[config.mk]
export PLATFORM = ihp-sg13g2
export DESIGN_NAME = order_queue_sched_flat
export DESIGN_NICKNAME = d
export VERILOG_FILES = /design/src/rtl/order_queue_sched_if.sv /design/src/rtl/order_queue_sched.sv /design/src/flat_wrapper.sv
export SDC_FILE = /design/constraint.sdc
export NUM_CORES = 1
export LEC_CHECK = 0
export BUFFER_PORTS_ARGS = -buffer_cell sg13g2_buf_4
export CAP_MARGIN = 20
export CORE_AREA = 24 24 87 90
export DETAILED_ROUTE_END_ITERATION = 10
export DIE_AREA = 0 0 111 114
export GPL_ROUTABILITY_DRIVEN = 0
export SKIP_LAST_GASP = 1
export SLEW_MARGIN = 40
export SYNTH_ARGS = -nofsm -noshare
export SYNTH_HDL_FRONTEND = slang
export SYNTH_SLANG_ARGS = --single-unit
[constraint.sdc]
create_clock -name clock -period 1.2 [get_ports clock]
set_input_delay 0.12 -clock clock [delete_from_list [all_inputs] [get_ports clock]]
set_output_delay 0.12 -clock clock [all_outputs]
set_load 0.02 [all_outputs]
[src/rtl/order_queue_sched_if.sv]
// Bundle between the tag scheduler, its requesters, the order queue and retire logic.
// Handshakes: a requester holds req until it sees gnt at a rising edge; a retire transfer
// happens on a rising edge where retire_valid && retire_ready, which is exactly q_rd_en.
interface order_queue_sched_if #(
  parameter int NUM_REQ = 4,
  parameter int TAG_W   = 5
);
  logic [NUM_REQ-1:0]       req;
  logic [NUM_REQ*TAG_W-1:0] tag_in;
  logic [NUM_REQ-1:0]       gnt;
  logic                     flush;
  logic                     busy;
  logic                     q_wr_en;
  logic [TAG_W-1:0]         q_data_in;
  logic                     q_clear;
  logic                     q_rd_en;
  logic                     q_full;
  logic                     q_empty;
  logic [TAG_W-1:0]         q_data_out;
  logic                     retire_ready;
  logic                     retire_valid;
  logic [TAG_W-1:0]         retire_tag;

  modport master (
    input  req, tag_in, flush, q_full, q_empty, q_data_out, retire_ready,
    output gnt, busy, q_wr_en, q_data_in, q_clear, q_rd_en, retire_valid, retire_tag
  );

  modport slave (
    output req, tag_in, flush, q_full, q_empty, q_data_out, retire_ready,
    input  gnt, busy, q_wr_en, q_data_in, q_clear, q_rd_en, retire_valid, retire_tag
  );
endinterface

[src/rtl/order_queue_sched.sv]
// Rotating-priority write arbiter and retire handshake around one shared order queue,
// with a flush sequence of one clear cycle followed by a programmable hold-off.
module order_queue_sched #(
  parameter int NUM_REQ     = 4,
  parameter int TAG_W       = 5,
  parameter int HOLD_CYCLES = 2
) (
  input  logic                     clock,
  input  logic                     reset,
  order_queue_sched_if.master      bus,
  output logic [1:0]               dbg_state_o
);

  localparam int PTR_W = (NUM_REQ > 1) ? $clog2(NUM_REQ) : 1;
  localparam logic [3:0] HOLD_INIT = (HOLD_CYCLES > 0) ? 4'(HOLD_CYCLES - 1) : 4'd0;

  typedef enum logic [1:0] {
    ST_RUN   = 2'd0,
    ST_FLUSH = 2'd1,
    ST_HOLD  = 2'd2
  } state_e;

  state_e           state_q, state_d;
  logic [PTR_W-1:0] rr_ptr_q, rr_ptr_d;
  logic [3:0]       hold_cnt_q, hold_cnt_d;

  logic             found;
  logic [PTR_W-1:0] win_idx;

  // Cyclic scan starting at rr_ptr; first set request wins.
  always_comb begin
    int idx;
    logic [PTR_W-1:0] idx_sel;
    found   = 1'b0;
    win_idx = '0;
    idx     = 0;
    idx_sel = '0;
    for (int k = 0; k < NUM_REQ; k++) begin
      idx     = (int'(rr_ptr_q) + k) % NUM_REQ;
      idx_sel = PTR_W'(idx);
      if (!found && bus.req[idx_sel]) begin
        found   = 1'b1;
        win_idx = idx_sel;
      end
    end
  end

  always_comb begin
    state_d          = state_q;
    rr_ptr_d         = rr_ptr_q;
    hold_cnt_d       = hold_cnt_q;
    bus.gnt          = '0;
    bus.q_wr_en      = 1'b0;
    bus.q_data_in    = '0;
    bus.q_clear      = 1'b0;
    bus.q_rd_en      = 1'b0;
    bus.retire_valid = 1'b0;
    bus.retire_tag   = bus.q_data_out;
    bus.busy         = (state_q != ST_RUN);
    dbg_state_o      = state_q;

    case (state_q)
      ST_RUN: begin
        if (bus.flush) begin
          state_d = ST_FLUSH;
        end else begin
          bus.retire_valid = !bus.q_empty;
          bus.q_rd_en      = !bus.q_empty && bus.retire_ready;
          // q_full is the pre-pop level, so a simultaneous pop never frees a slot.
          if (found && !bus.q_full) begin
            bus.gnt[win_idx] = 1'b1;
            bus.q_wr_en      = 1'b1;
            bus.q_data_in    = bus.tag_in[TAG_W*int'(win_idx) +: TAG_W];
            if (int'(win_idx) == NUM_REQ - 1) rr_ptr_d = '0;
            else                              rr_ptr_d = win_idx + PTR_W'(1);
          end
        end
      end
      ST_FLUSH: begin
        bus.q_clear = 1'b1;
        rr_ptr_d    = '0;
        hold_cnt_d  = HOLD_INIT;
        if (bus.flush)             state_d = ST_FLUSH;
        else if (HOLD_CYCLES == 0) state_d = ST_RUN;
        else                       state_d = ST_HOLD;
      end
      ST_HOLD: begin
        if (bus.flush) begin
          state_d = ST_FLUSH;
        end else if (hold_cnt_q == 4'd0) begin
          state_d = ST_RUN;
        end else begin
          hold_cnt_d = hold_cnt_q - 4'd1;
        end
      end
      default: state_d = ST_RUN;
    endcase

    // Reset forces every output low regardless of the registered state.
    if (reset) begin
      bus.gnt          = '0;
      bus.q_wr_en      = 1'b0;
      bus.q_data_in    = '0;
      bus.q_clear      = 1'b0;
      bus.q_rd_en      = 1'b0;
      bus.retire_valid = 1'b0;
      bus.retire_tag   = '0;
      bus.busy         = 1'b0;
      dbg_state_o      = 2'd0;
    end
  end

  always_ff @(posedge clock) begin
    if (reset) begin
      state_q    <= ST_RUN;
      rr_ptr_q   <= '0;
      hold_cnt_q <= 4'd0;
    end else begin
      state_q    <= state_d;
      rr_ptr_q   <= rr_ptr_d;
      hold_cnt_q <= hold_cnt_d;
    end
  end

endmodule

[src/flat_wrapper.sv]
// flat-port wrapper written by rule: the top's interface ports become plain ports
module order_queue_sched_flat 
#(
  parameter int NUM_REQ     = 4,
  parameter int TAG_W       = 5,
  parameter int HOLD_CYCLES = 2
)
  (clock, reset, dbg_state_o, bus_req, bus_tag_in, bus_flush, bus_q_full, bus_q_empty, bus_q_data_out, bus_retire_ready, bus_gnt, bus_busy, bus_q_wr_en, bus_q_data_in, bus_q_clear, bus_q_rd_en, bus_retire_valid, bus_retire_tag);
  order_queue_sched_if #(.NUM_REQ(NUM_REQ), .TAG_W(TAG_W)) bus_i ();
  input  logic clock;
  input  logic reset;
  output logic [1:0] dbg_state_o;
  input wire logic [$bits(bus_i.req)-1:0] bus_req;
  input wire logic [$bits(bus_i.tag_in)-1:0] bus_tag_in;
  input wire logic [$bits(bus_i.flush)-1:0] bus_flush;
  input wire logic [$bits(bus_i.q_full)-1:0] bus_q_full;
  input wire logic [$bits(bus_i.q_empty)-1:0] bus_q_empty;
  input wire logic [$bits(bus_i.q_data_out)-1:0] bus_q_data_out;
  input wire logic [$bits(bus_i.retire_ready)-1:0] bus_retire_ready;
  output wire logic [$bits(bus_i.gnt)-1:0] bus_gnt;
  output wire logic [$bits(bus_i.busy)-1:0] bus_busy;
  output wire logic [$bits(bus_i.q_wr_en)-1:0] bus_q_wr_en;
  output wire logic [$bits(bus_i.q_data_in)-1:0] bus_q_data_in;
  output wire logic [$bits(bus_i.q_clear)-1:0] bus_q_clear;
  output wire logic [$bits(bus_i.q_rd_en)-1:0] bus_q_rd_en;
  output wire logic [$bits(bus_i.retire_valid)-1:0] bus_retire_valid;
  output wire logic [$bits(bus_i.retire_tag)-1:0] bus_retire_tag;
  assign bus_i.req = bus_req;
  assign bus_i.tag_in = bus_tag_in;
  assign bus_i.flush = bus_flush;
  assign bus_i.q_full = bus_q_full;
  assign bus_i.q_empty = bus_q_empty;
  assign bus_i.q_data_out = bus_q_data_out;
  assign bus_i.retire_ready = bus_retire_ready;
  assign bus_gnt = bus_i.gnt;
  assign bus_busy = bus_i.busy;
  assign bus_q_wr_en = bus_i.q_wr_en;
  assign bus_q_data_in = bus_i.q_data_in;
  assign bus_q_clear = bus_i.q_clear;
  assign bus_q_rd_en = bus_i.q_rd_en;
  assign bus_retire_valid = bus_i.retire_valid;
  assign bus_retire_tag = bus_i.retire_tag;
  order_queue_sched #(.NUM_REQ(NUM_REQ), .TAG_W(TAG_W), .HOLD_CYCLES(HOLD_CYCLES)) u_core (.clock(clock), .reset(reset), .bus(bus_i), .dbg_state_o(dbg_state_o));
endmodule
== Word level (Yosys, flattened, before mapping) ==
Cells that the tools add are included.

* Bits of input ports: 35
* Bits in read-only memories: 0
* Bits in registers: 8
* Word-level logic and storage cells: 97
* Bits in latches: 0
* Memories: 0
* RAM bits: 0
* Output and inout port bits: 21

* $lt $le $gt $ge: 6
* $add $sub $neg: 5
* $mul: 1
* Reduce and logical (&&, ||, !) cells: 19
* Multiplexer cells: 53
* Shifts and indexed selects: 1
* Equal/unequal tests: 9
* Divide/modulo/power cells: 0
* Bitwise logic cells: 0

{| class="wikitable"
|+ Operators by type and width
! kind !! number
|-
| $shiftx A20 B32 Y5 || 1
|-
| $mux W5 || 5
|-
| $mux W2 || 12
|-
| $mux W4 || 6
|-
| $mux W1 || 22
|-
| $lt A2 B3 Y1 const B || 5
|-
| $bmux W1 S2 || 4
|-
| $ne A2 B2 Y1 const B || 4
|-
| $pmux W4 S2 || 1
|-
| $logic_and A1 B1 Y1 || 6
|-
| $pmux W2 S3 || 1
|-
| $reduce_and A3 Y1 || 2
|-
| $reduce_bool A2 Y1 || 3
|-
| $logic_not A1 Y1 || 5
|-
| $mul A3 B2 Y5 const A || 1
|-
| $add A2 B1 Y2 const B || 2
|-
| $add A2 B2 Y2 const B || 2
|-
| $eq A2 B1 Y1 const B || 2
|-
| $logic_not A4 Y1 || 1
|-
| $pmux W2 S2 || 1
|-
| $sub A4 B1 Y4 const B || 1
|-
| $ne A3 B2 Y1 const B || 1
|-
| $demux W1 S2 || 1
|-
| $eq A2 B2 Y1 const B || 1
|-
| 4 further kinds || 4
|}

== Logic depth before layout (Yosys ltp) ==
Gate-level depths: netlist (run 1).

* Depth in word-level cells: 20
* Gate-level depth with buffers: 6
* Gate-level depth less buffers: 6

== Least setup slack after synthesis (run 1) ==
Ideal clock, no wire load.

* Path kind: flip-flop to output port
* Start: reg u_core.rr_ptr_q[1]
* End: out bus_q_data_in[0]
* Cell stages (with the launch flop): 7
* Setup slack: 0.156 ns
* Data required time: 1.080 ns
* Arrival: 0.924 ns
* Path buffers: 1
* Cell sequence: dfrbpq_1 -> a21o_1 -> a21oi_2 -> o21ai_1 -> buf_8 -> mux4_1 -> and2_1

* Cells in the longest elaborated chain, start to end: 18
* Elaborated cells on any way between the ends: 32
* Classes of those cells: add/sub (3); mul (1); shift (1); mux (20); reduce/logical (7)

{| class="wikitable"
|+ Ends and longest elaborated chain
! item !! RTL line !! RTL
|-
| start: declaration || order_queue_sched.sv:24 || <nowiki>logic [PTR_W-1:0] rr_ptr_q, rr_ptr_d;</nowiki>
|-
| start signal: assignment || order_queue_sched.sv:120 || <nowiki>rr_ptr_q <= rr_ptr_d;</nowiki>
|-
| branches (longest 14 deep; another with $mul A3 B2 Y5) || - ||
|-
| $mux W5 * || order_queue_sched.sv:70 || <nowiki>if (found && !bus.q_full) begin</nowiki>
|-
| $mux W5 * || order_queue_sched.sv:64 || <nowiki>if (bus.flush) begin</nowiki>
|-
| $mux W5 * || order_queue_sched.sv:62 || <nowiki>case (state_q)</nowiki>
|-
| $mux W5 * || order_queue_sched.sv:100 || <nowiki>if (reset) begin</nowiki>
|-
| end: declaration || flat_wrapper.sv:23 || <nowiki>output wire logic [$bits(bus_i.q_data_in)-1:0] bus_q_data_in;</nowiki>
|}

Mark *: on every way between the ends. The select of a mux whose other input is x is not followed.

== Final worst setup path (run 1) ==
* Start: reg u_core.rr_ptr_q[1]
* End: out bus_q_data_in[2]

Same word-level chain as after synthesis.

==> results.toml, run 1 <==
[placed_design]
portBuffers = 55
dp_hpwl_mm = 3.83
place_ws_ps = 35.3

[cts]
cts_made_buffers = 3
worstSkewPairLatency_ps = 160
htreeDepth = 1
cts-root-buf = "buf_2"
cts_sinks = 8
clockBufferDepth = 2
clkTransAtPathRegs_ps = 60
cts_tree = "done"
cts_hold_buf = 0

[worst_setup_path]
endpoint_kind = "output port"
cp.arrival_ps = 1150
startpoint_type = "flop"
required_ps = 1080
critPathKind = "flop to output port"
critical_path.max_fanout = 6

[sta]
fanout_violations = 0
post-route-worst-setup-slack_ps = -73.2
relSlewSlack = 0.898
fin_skew_ps = 9.09
hold_viol = 0
grt_setup_unrepaired = "true"
period_share = 1.06
max_freq_mhz = 785
setup_viol = 6
min_period_ps = 1270
slew_violations = 0
worst_slew_pin_slew_ps = 257

[global_routing]
grt_max_degree = 9
antenna_found_initial = 0
grt_pass1_wl_mm = 6.58
grt-ovfl-total = 0
grt_pass1_vias = 899
grt_usage = 0.0489

[synthesis]
ys_ff_latch = 8
synth_seq_area_share = 0.302
yosysUniqueCellTypes = 30
syn_avg_cell_area_sq_um = 14.6
syn_inst = 89
yosys_warnings = 1
synth_area_sq_mm = 0.00130

[drt]
wl_metal4_microns = 41
drt_iter0_drc = 85
viasPerCell = 5.08
vias = 894
ant_nets = 0
metal2Wirelength_mm = 2.69
first_pass_iters = 4
dr_wl_metal3_mm = 1.76
routed.top_layer = "Metal4"
routedWlPerCell_microns = 25.6
drc = 0
drt_wl_total_mm = 4.50

[run_status]
status = "finished, violations left"
violations = "setup timing"

[pwr]
p_leak_nw = 107
finalPower_mw = 0.731
powerDensity_mw_per_mm2 = 304
peakVddDrop_mv = 2.12

[final_layout]
area_delta_synth_final_pct = 85.3
fin_nets = 213
final-seq-area_sq_um = 399
final_cell_mix = "53 x buf_4, 20 x buf_1, 8 x nor2b_1, 8 x tiehi"
fillerInstances = 213
multiInputGateArea_sq_um = 829
layout_commonest_cell = "buf_4"
drive_gt1_frac = 0.455
n_antenna_cell = 0

[die]
rows = 16
die_h_microns = 114
dieWidth_microns = 111
nWellTaps = 0
initial_core_util = 0.342
dieArea_sq_mm = 0.0127
io_pins = 56
coreArea_sq_mm = 0.00380

[min_path]
hold_class = "input pin to flop"

[run]
cap_viol_max_count = 0
## cells in the mapped netlist
master	instances	area [sq um]
dfrbpq_1	8	392
nor2b_1	8	72.6
and2_1	7	63.5
inv_1	7	38.1
nand2_1	6	43.5
nor2_1	6	43.5
nor3_1	6	54.4
a21oi_1	5	45.4
mux4_1	5	191
o21ai_1	5	45.4
or2_1	3	27.2
a221oi_1	2	29.0
inv_2	2	14.5
nand3_1	2	18.1
nor4_1	2	21.8
a21o_1	1	12.7
a21oi_2	1	14.5
and3_1	1	12.7
and4_1	1	14.5
buf_1	1	7.26
buf_4	1	14.5
buf_8	1	23.6
nand2_2	1	10.9
nand2b_1	1	9.07
nand4_1	1	10.9
nor2b_2	1	12.7
nor4_2	1	21.8
or3_1	1	12.7
tiehi	1	7.26
xnor2_1	1	14.5
## worst max-delay path, cell delays in order (launching register included)
cell,delay (ps)
dfrbpq_2,200
a21o_1,110
a21oi_2,60
o21ai_1,130
buf_8,120
buf_2,100
mux4_1,130
and2_1,80
buf_4,80
## cell type report
class / count / area share
multi-input combinational: 68 / 0.344
inverter: 9 / 0.0241
clock buffer: 3 / 0.0113
tie: 8 / 0.0241
timing repair buffer: 80 / 0.430
sequential: 8 / 0.166
## per-layer routing
metal / vias up / GRT usage
Metal1: 487 / -
Metal2: 397 / 0.137
Metal3: 10 / 0.0682
Metal4: 0 / 0
Metal5: - / 0
## path summary, 6_finish.rpt
| kind | from | end | slack (ps) | cells after the start |
|---|---|---|---|---|
| worst max-delay path | u_core.rr_ptr_q[1] | bus_q_data_in[2] | -70 | 8 |
| worst min-delay path | bus_flush | u_core.state_q[1] | 120 | 2 |
| worst max register to register | u_core.rr_ptr_q[1] | u_core.rr_ptr_q[1] | 190 | 7 |
| worst min register to register | u_core.hold_cnt_q[3] | u_core.hold_cnt_q[3] | 290 | 1 |
## logic make-up (layout without fill, tap and decap cells)
group           Yosys count  count (layout)  synth area share
compound gates           14              14             0.113
xor+xnor                  1               1            0.0112
buf+inv                  12              92            0.0754
flops                     8               8             0.302
mux                       5               5             0.147
other cells               1               8           0.00559
simple gates             48              48             0.346
## registers in the layout (all words and copies together) (netlist names)
name / cells
u_core.state_q: 2
u_core.hold_cnt_q: 4
u_core.rr_ptr_q: 2
## where the power goes
group	total (mW)	internal, mW	switching, mW
clock network	0.110	0.0495	0.0607
logic	0.245	0.150	0.0947
registers	0.376	0.371	0.00463
total	0.731	0.571	0.160
## metrics by stage
stage               setup TNS (ps)  std cells  area (sq um)  hold WS, ps  utilization
CTS                           -372        170          2330          116        0.613
global placement                 0        156          2180          281        0.573
global route                 -1090        176          2410          113        0.633
detailed placement               0        156          2180          279        0.573
floorplan                        0         96          1350          178            -
finish                        -359        176          2410          119        0.633
## what timing repair did
action                                 in CTS  in global routing
setup buffers                              11                  7
gates resized for setup                    13                  7
pin swaps                                   4                  8
setup endpoints to repair                   9                 10
cloned                                      0                  0
endpoints found under the hold margin       0                  0
No activity file was read; power rests on OpenSTA's default activity.
==> inputs of run 2 (changes only) <==
Settings changed: CORE_AREA 24 24 87 90 to 18 18 81 84, DIE_AREA 0 0 111 114 to 0 0 99 102, GPL_TIMING_DRIVEN from default to 0, SKIP_CTS_REPAIR_TIMING from default to 1.
==> results.toml, run 2 (synthesized netlist as in run 1, its figures left out) <==
[drt]
dr_wl_metal3_mm = 1.39
vias = 904
metal2Wirelength_mm = 2.51
ant_nets = 0
wl_metal4_microns = 69
viasPerCell = 5.17
first_pass_iters = 4
drt_wl_total_mm = 3.97
drt_iter0_drc = 32
drc = 0
routedWlPerCell_microns = 22.7

[pwr]
powerDensity_mw_per_mm2 = 304
peakVddDrop_mv = 3.94
p_leak_nw = 118

[final_layout]
area_delta_synth_final_pct = 88.1
largest-register = "u_core.hold_cnt_q"
n_antenna_cell = 0
reg.largest.list = "u_core.hold_cnt_q: 4 flops, u_core.rr_ptr_q: 2 flops, u_core.state_q: 2 flops"
largest_reg_flops = 4
drive_gt1_frac = 0.434
final_cell_mix = "53 x buf_4, 20 x buf_1, 8 x tiehi"
fin_nets = 212
layout_commonest_cell = "buf_4"
final_util = 0.610

[worst_setup_path]
path_buf_inv = 3
crit_family = "compound AO/OA/AOI/OAI gates"
slowest_delay_ps = 210
critical_path.max_fanout = 6
startpoint_type = "flop"
cp.arrival_ps = 1240
endpoint_kind = "output port"
path_cells = "a21o_1 > a21oi_2 > o21ai_1 > buf_8 > buf_16 > mux4_1 > and2_1 > buf_8"
cp_common_cell = "buf_8"
required_ps = 1080
cp_slowest_cell = "dfrbpq_2"
critPathKind = "flop to output port"

[die]
rows = 17
die_h_microns = 102
coreArea_sq_mm = 0.00401
initial_core_util = 0.324
io_pins = 56
dieArea_sq_mm = 0.0101
nWellTaps = 0
dieWidth_microns = 99

[sta]
fin_skew_ps = 0.706
min_period_ps = 1360
worst_hold_slack_ps = 117
max_freq_mhz = 735
setup_viol = 8
worst_slew_pin_slew_ps = 259
fanout_violations = 0
hold_viol = 0
period_share = 1.13
relSlewSlack = 0.897
slew_violations = 0
grt_setup_unrepaired = "true"
post-route-worst-setup-slack_ps = -160

[cts]
cts-root-buf = "buf_2"
htreeDepth = 1
cts_tree = "done"
cts_sinks = 8
worstSkewPairLatency_ps = 150
clockBufferDepth = 2
clkTransAtPathRegs_ps = 50
cts_made_buffers = 3

[run]
cap_viol_max_count = 0

[run_status]
status = "finished, violations left"
violations = "setup timing"

[placed_design]
portBuffers = 55
dp_hpwl_mm = 3.29
place_ws_ps = -240

[global_routing]
grt_usage = 0.0539
grt-ovfl-total = 0
antenna_found_initial = 0
grt_pass1_wl_mm = 5.95
grt_max_degree = 9
grt_pass1_vias = 914

[min_path]
hold_class = "input pin to flop"
## run 2: through the flow
stage	setup TNS, ps	total power [mW]	instances	cell area, sq um
2_1_floorplan	0	0.493	96	1350
3_3_place_gp	0	0.595	151	2150
3_5_place_dp	-1070	0.604	154	2170
4_1_cts	-2670	0.709	157	2200
5_1_grt	-1790	0.783	175	2440
6_report	-853	0.744	175	2440
## run 2: power breakdown
| group | internal [mW] | total [mW] | switching [mW] |
|---|---|---|---|
| sequential | 0.371 | 0.377 | 0.00572 |
| combinational | 0.164 | 0.259 | 0.0945 |
| clock | 0.0495 | 0.108 | 0.0586 |
| total | 0.585 | 0.744 | 0.159 |
## run 2: path summary, 6_finish.rpt
kind / from / end / slack (ps) / depth (start not counted)
min reg2reg: u_core.hold_cnt_q[3] / u_core.hold_cnt_q[3] / 290 / 1
min: reset / u_core.hold_cnt_q[0] / 120 / 2
max: u_core.rr_ptr_q[1] / bus_q_data_in[0] / -160 / 8
max reg2reg: u_core.rr_ptr_q[1] / u_core.rr_ptr_q[1] / 130 / 8
## run 2: layout make-up
class	instances	area [sq um]
buffer	3	45.4
clock buffer	3	27.2
fill	232	1570
inverter	9	65.3
multi-input combinational	68	816
sequential	8	399
tie	8	58.1
timing repair buffer	76	1030
## run 2: worst reg2reg max path: stages (launching register included)
cell and delay, ps:
dfrbpq_2 210, a21o_1 120, a21oi_2 60, o21ai_1 130, buf_8 110, buf_16 70
buf_1 100, xnor2_1 100, o21ai_1 60
## run 2: per-layer routing
layer,vias to the layer above,global-route usage,part of all wire
Metal2,399,0.154,0.63
Metal1,487,-,-
Metal4,0,0,0.017
Metal5,-,0,0
Metal3,18,0.0706,0.35
==> inputs of run 3 (changes only) <==
Settings changed: BUFFER_PORTS_ARGS -buffer_cell sg13g2_buf_4 to default, DONT_BUFFER_PORTS from default to 1.
==> results.toml, run 3 (synthesized netlist as in run 1, its figures left out) <==
[final_layout]
n_antenna_cell = 0
drive_gt1_frac = 0.225
layout_commonest_cell = "buf_1"
final-seq-area_sq_um = 399
final_area_sq_mm = 0.00180
largest_reg_flops = 4
area_delta_synth_final_pct = 38.7
largest-register = "u_core.hold_cnt_q"
fin_nets = 175
multiInputGateArea_sq_um = 838
reg.largest.list = "u_core.hold_cnt_q: 4 flops, u_core.rr_ptr_q: 2 flops, u_core.state_q: 2 flops"
final_cell_mix = "37 x buf_1, 8 x tiehi, 7 x nor2b_1"
fillerInstances = 245
final_util = 0.449

[min_path]
hold_class = "input pin to flop"
hold_start = "bus_flush"
hold_end = "u_core.state_q[1]"
holdPathStages = 1

[sta]
period_share = 1.09
worst_slew_pin_slew_ps = 328
setup_viol = 7
post-route-worst-setup-slack_ps = -103
grt_setup_unrepaired = "true"
slew_violations = 0
fin_setup_tns_ps = -462
hold_viol = 0
min_period_ps = 1300
relSlewSlack = 0.869
fanout_violations = 0
fin_skew_ps = 0.240
max_freq_mhz = 767

[drt]
metal2Wirelength_mm = 2.52
viasPerCell = 5.70
wl_metal4_microns = 109
first_pass_iters = 4
vias = 787
ant_nets = 0
routed.top_layer = "Metal4"
drc = 0
drt_iter0_drc = 82
dr_wl_metal3_mm = 1.11
drt_wl_total_mm = 3.74
routedWlPerCell_microns = 27.1

[global_routing]
grt_pass1_vias = 620
grt_pass1_wl_mm = 4.56
grt_max_degree = 9
grt_usage = 0.0424
grt-ovfl-total = 0
antenna_found_initial = 0

[placed_design]
dp_hpwl_mm = 2.69
portBuffers = 0
place_ws_ps = -191
place_area_sq_mm = 0.00137

[die]
nWellTaps = 0
die_h_microns = 102
dieWidth_microns = 99
coreArea_sq_mm = 0.00401
io_pins = 56
rows = 17
dieArea_sq_mm = 0.0101
initial_core_util = 0.324

[pwr]
p_leak_nw = 148
finalPower_mw = 0.673
powerDensity_mw_per_mm2 = 374
peakVddDrop_mv = 2.90

[run]
cap_viol_max_count = 0

[cts]
clockBufferDepth = 2
cts_sinks = 8
cts_tree = "done"
worstSkewPairLatency_ps = 150
cts_made_buffers = 3
cts-root-buf = "buf_2"
clkTransAtPathRegs_ps = 50
htreeDepth = 1

[worst_setup_path]
required_ps = 1080
path_cells = "a21o_1 > a21oi_2 > o21ai_1 > buf_8 > buf_16 > mux4_1 > and2_2"
endpoint_kind = "output port"
cp.arrival_ps = 1180
rr_endpoint = "u_core.state_q[0]"
cp_slowest_cell = "mux4_1"
r2r_slack_ps = -20
critPathKind = "flop to output port"
worstRegToRegCells = 13
reg2reg_from = "u_core.state_q[1]"
path_buf_inv = 2
critical_path.max_fanout = 7
crit_family = "compound AO/OA/AOI/OAI gates"
startpoint_type = "flop"
slowest_delay_ps = 210

[run_status]
status = "finished, violations left"
violations = "setup timing"
==> run 3: cell types whose count changed in the layout (fill, tap and decap cells not counted) <==
cell    before  now
nor3_2       1    2
inv_1        6    5
buf_1       20   37
and2_1       7    1
buf_16       1    2
nor2_2       1    2
and2_2       0    6
nor3_1       5    4
buf_4       53    2
buf_8        5    1
nor2_1       5    4
inv_2        0    1
==> run 3: area by class of cell <==
type                    instances  area share
repair buffers                 39       0.203
flip-flops and latches          8       0.222
inverters                       9      0.0373
plain buffers                   3      0.0252
multi-input cells              68       0.465
clock buffers                   3      0.0151
tie cells                       8      0.0322
==> run 3: worst max path at each step <==
stage,cells after the start,from,end
finish,7,u_core.rr_ptr_q[1],bus_q_data_in[1]
global route,7,u_core.rr_ptr_q[1],bus_q_data_in[0]
CTS,7,u_core.rr_ptr_q[1],bus_q_data_in[0]
detailed placement,7,u_core.rr_ptr_q[1],bus_q_data_in[0]
global placement,6,u_core.state_q[0],bus_gnt[0]
floorplan,6,u_core.rr_ptr_q[1],bus_q_data_in[0]
==> run 3: where the power goes <==
group | internal [mW] | switching, mW
combinational | 0.107 | 0.0820
sequential | 0.371 | 0.00627
clock | 0.0495 | 0.0577
==> run 3: worst reg2reg max path: cells and delay by family (launching register included) <==
family                 cells  stage delay (ps)
flip-flops                 1              220
buffers and inverters     12              830
AO/OA/AOI/OAI              1               60
==> run 3: layer usage <==
layer | GRT usage | up-vias
Metal1 | - | 414
Metal2 | 0.131 | 351
Metal3 | 0.0476 | 22
Metal4 | 0 | 0
Metal5 | 0 | -
==> run 3: per-stage QoR <==
step | cells | hold slack [ps]
CTS | 102 | 17.0
detailed placement | 99 | 182
global route | 138 | 2.99
global placement | 96 | 181
finish | 138 | 20.5
floorplan | 96 | 178
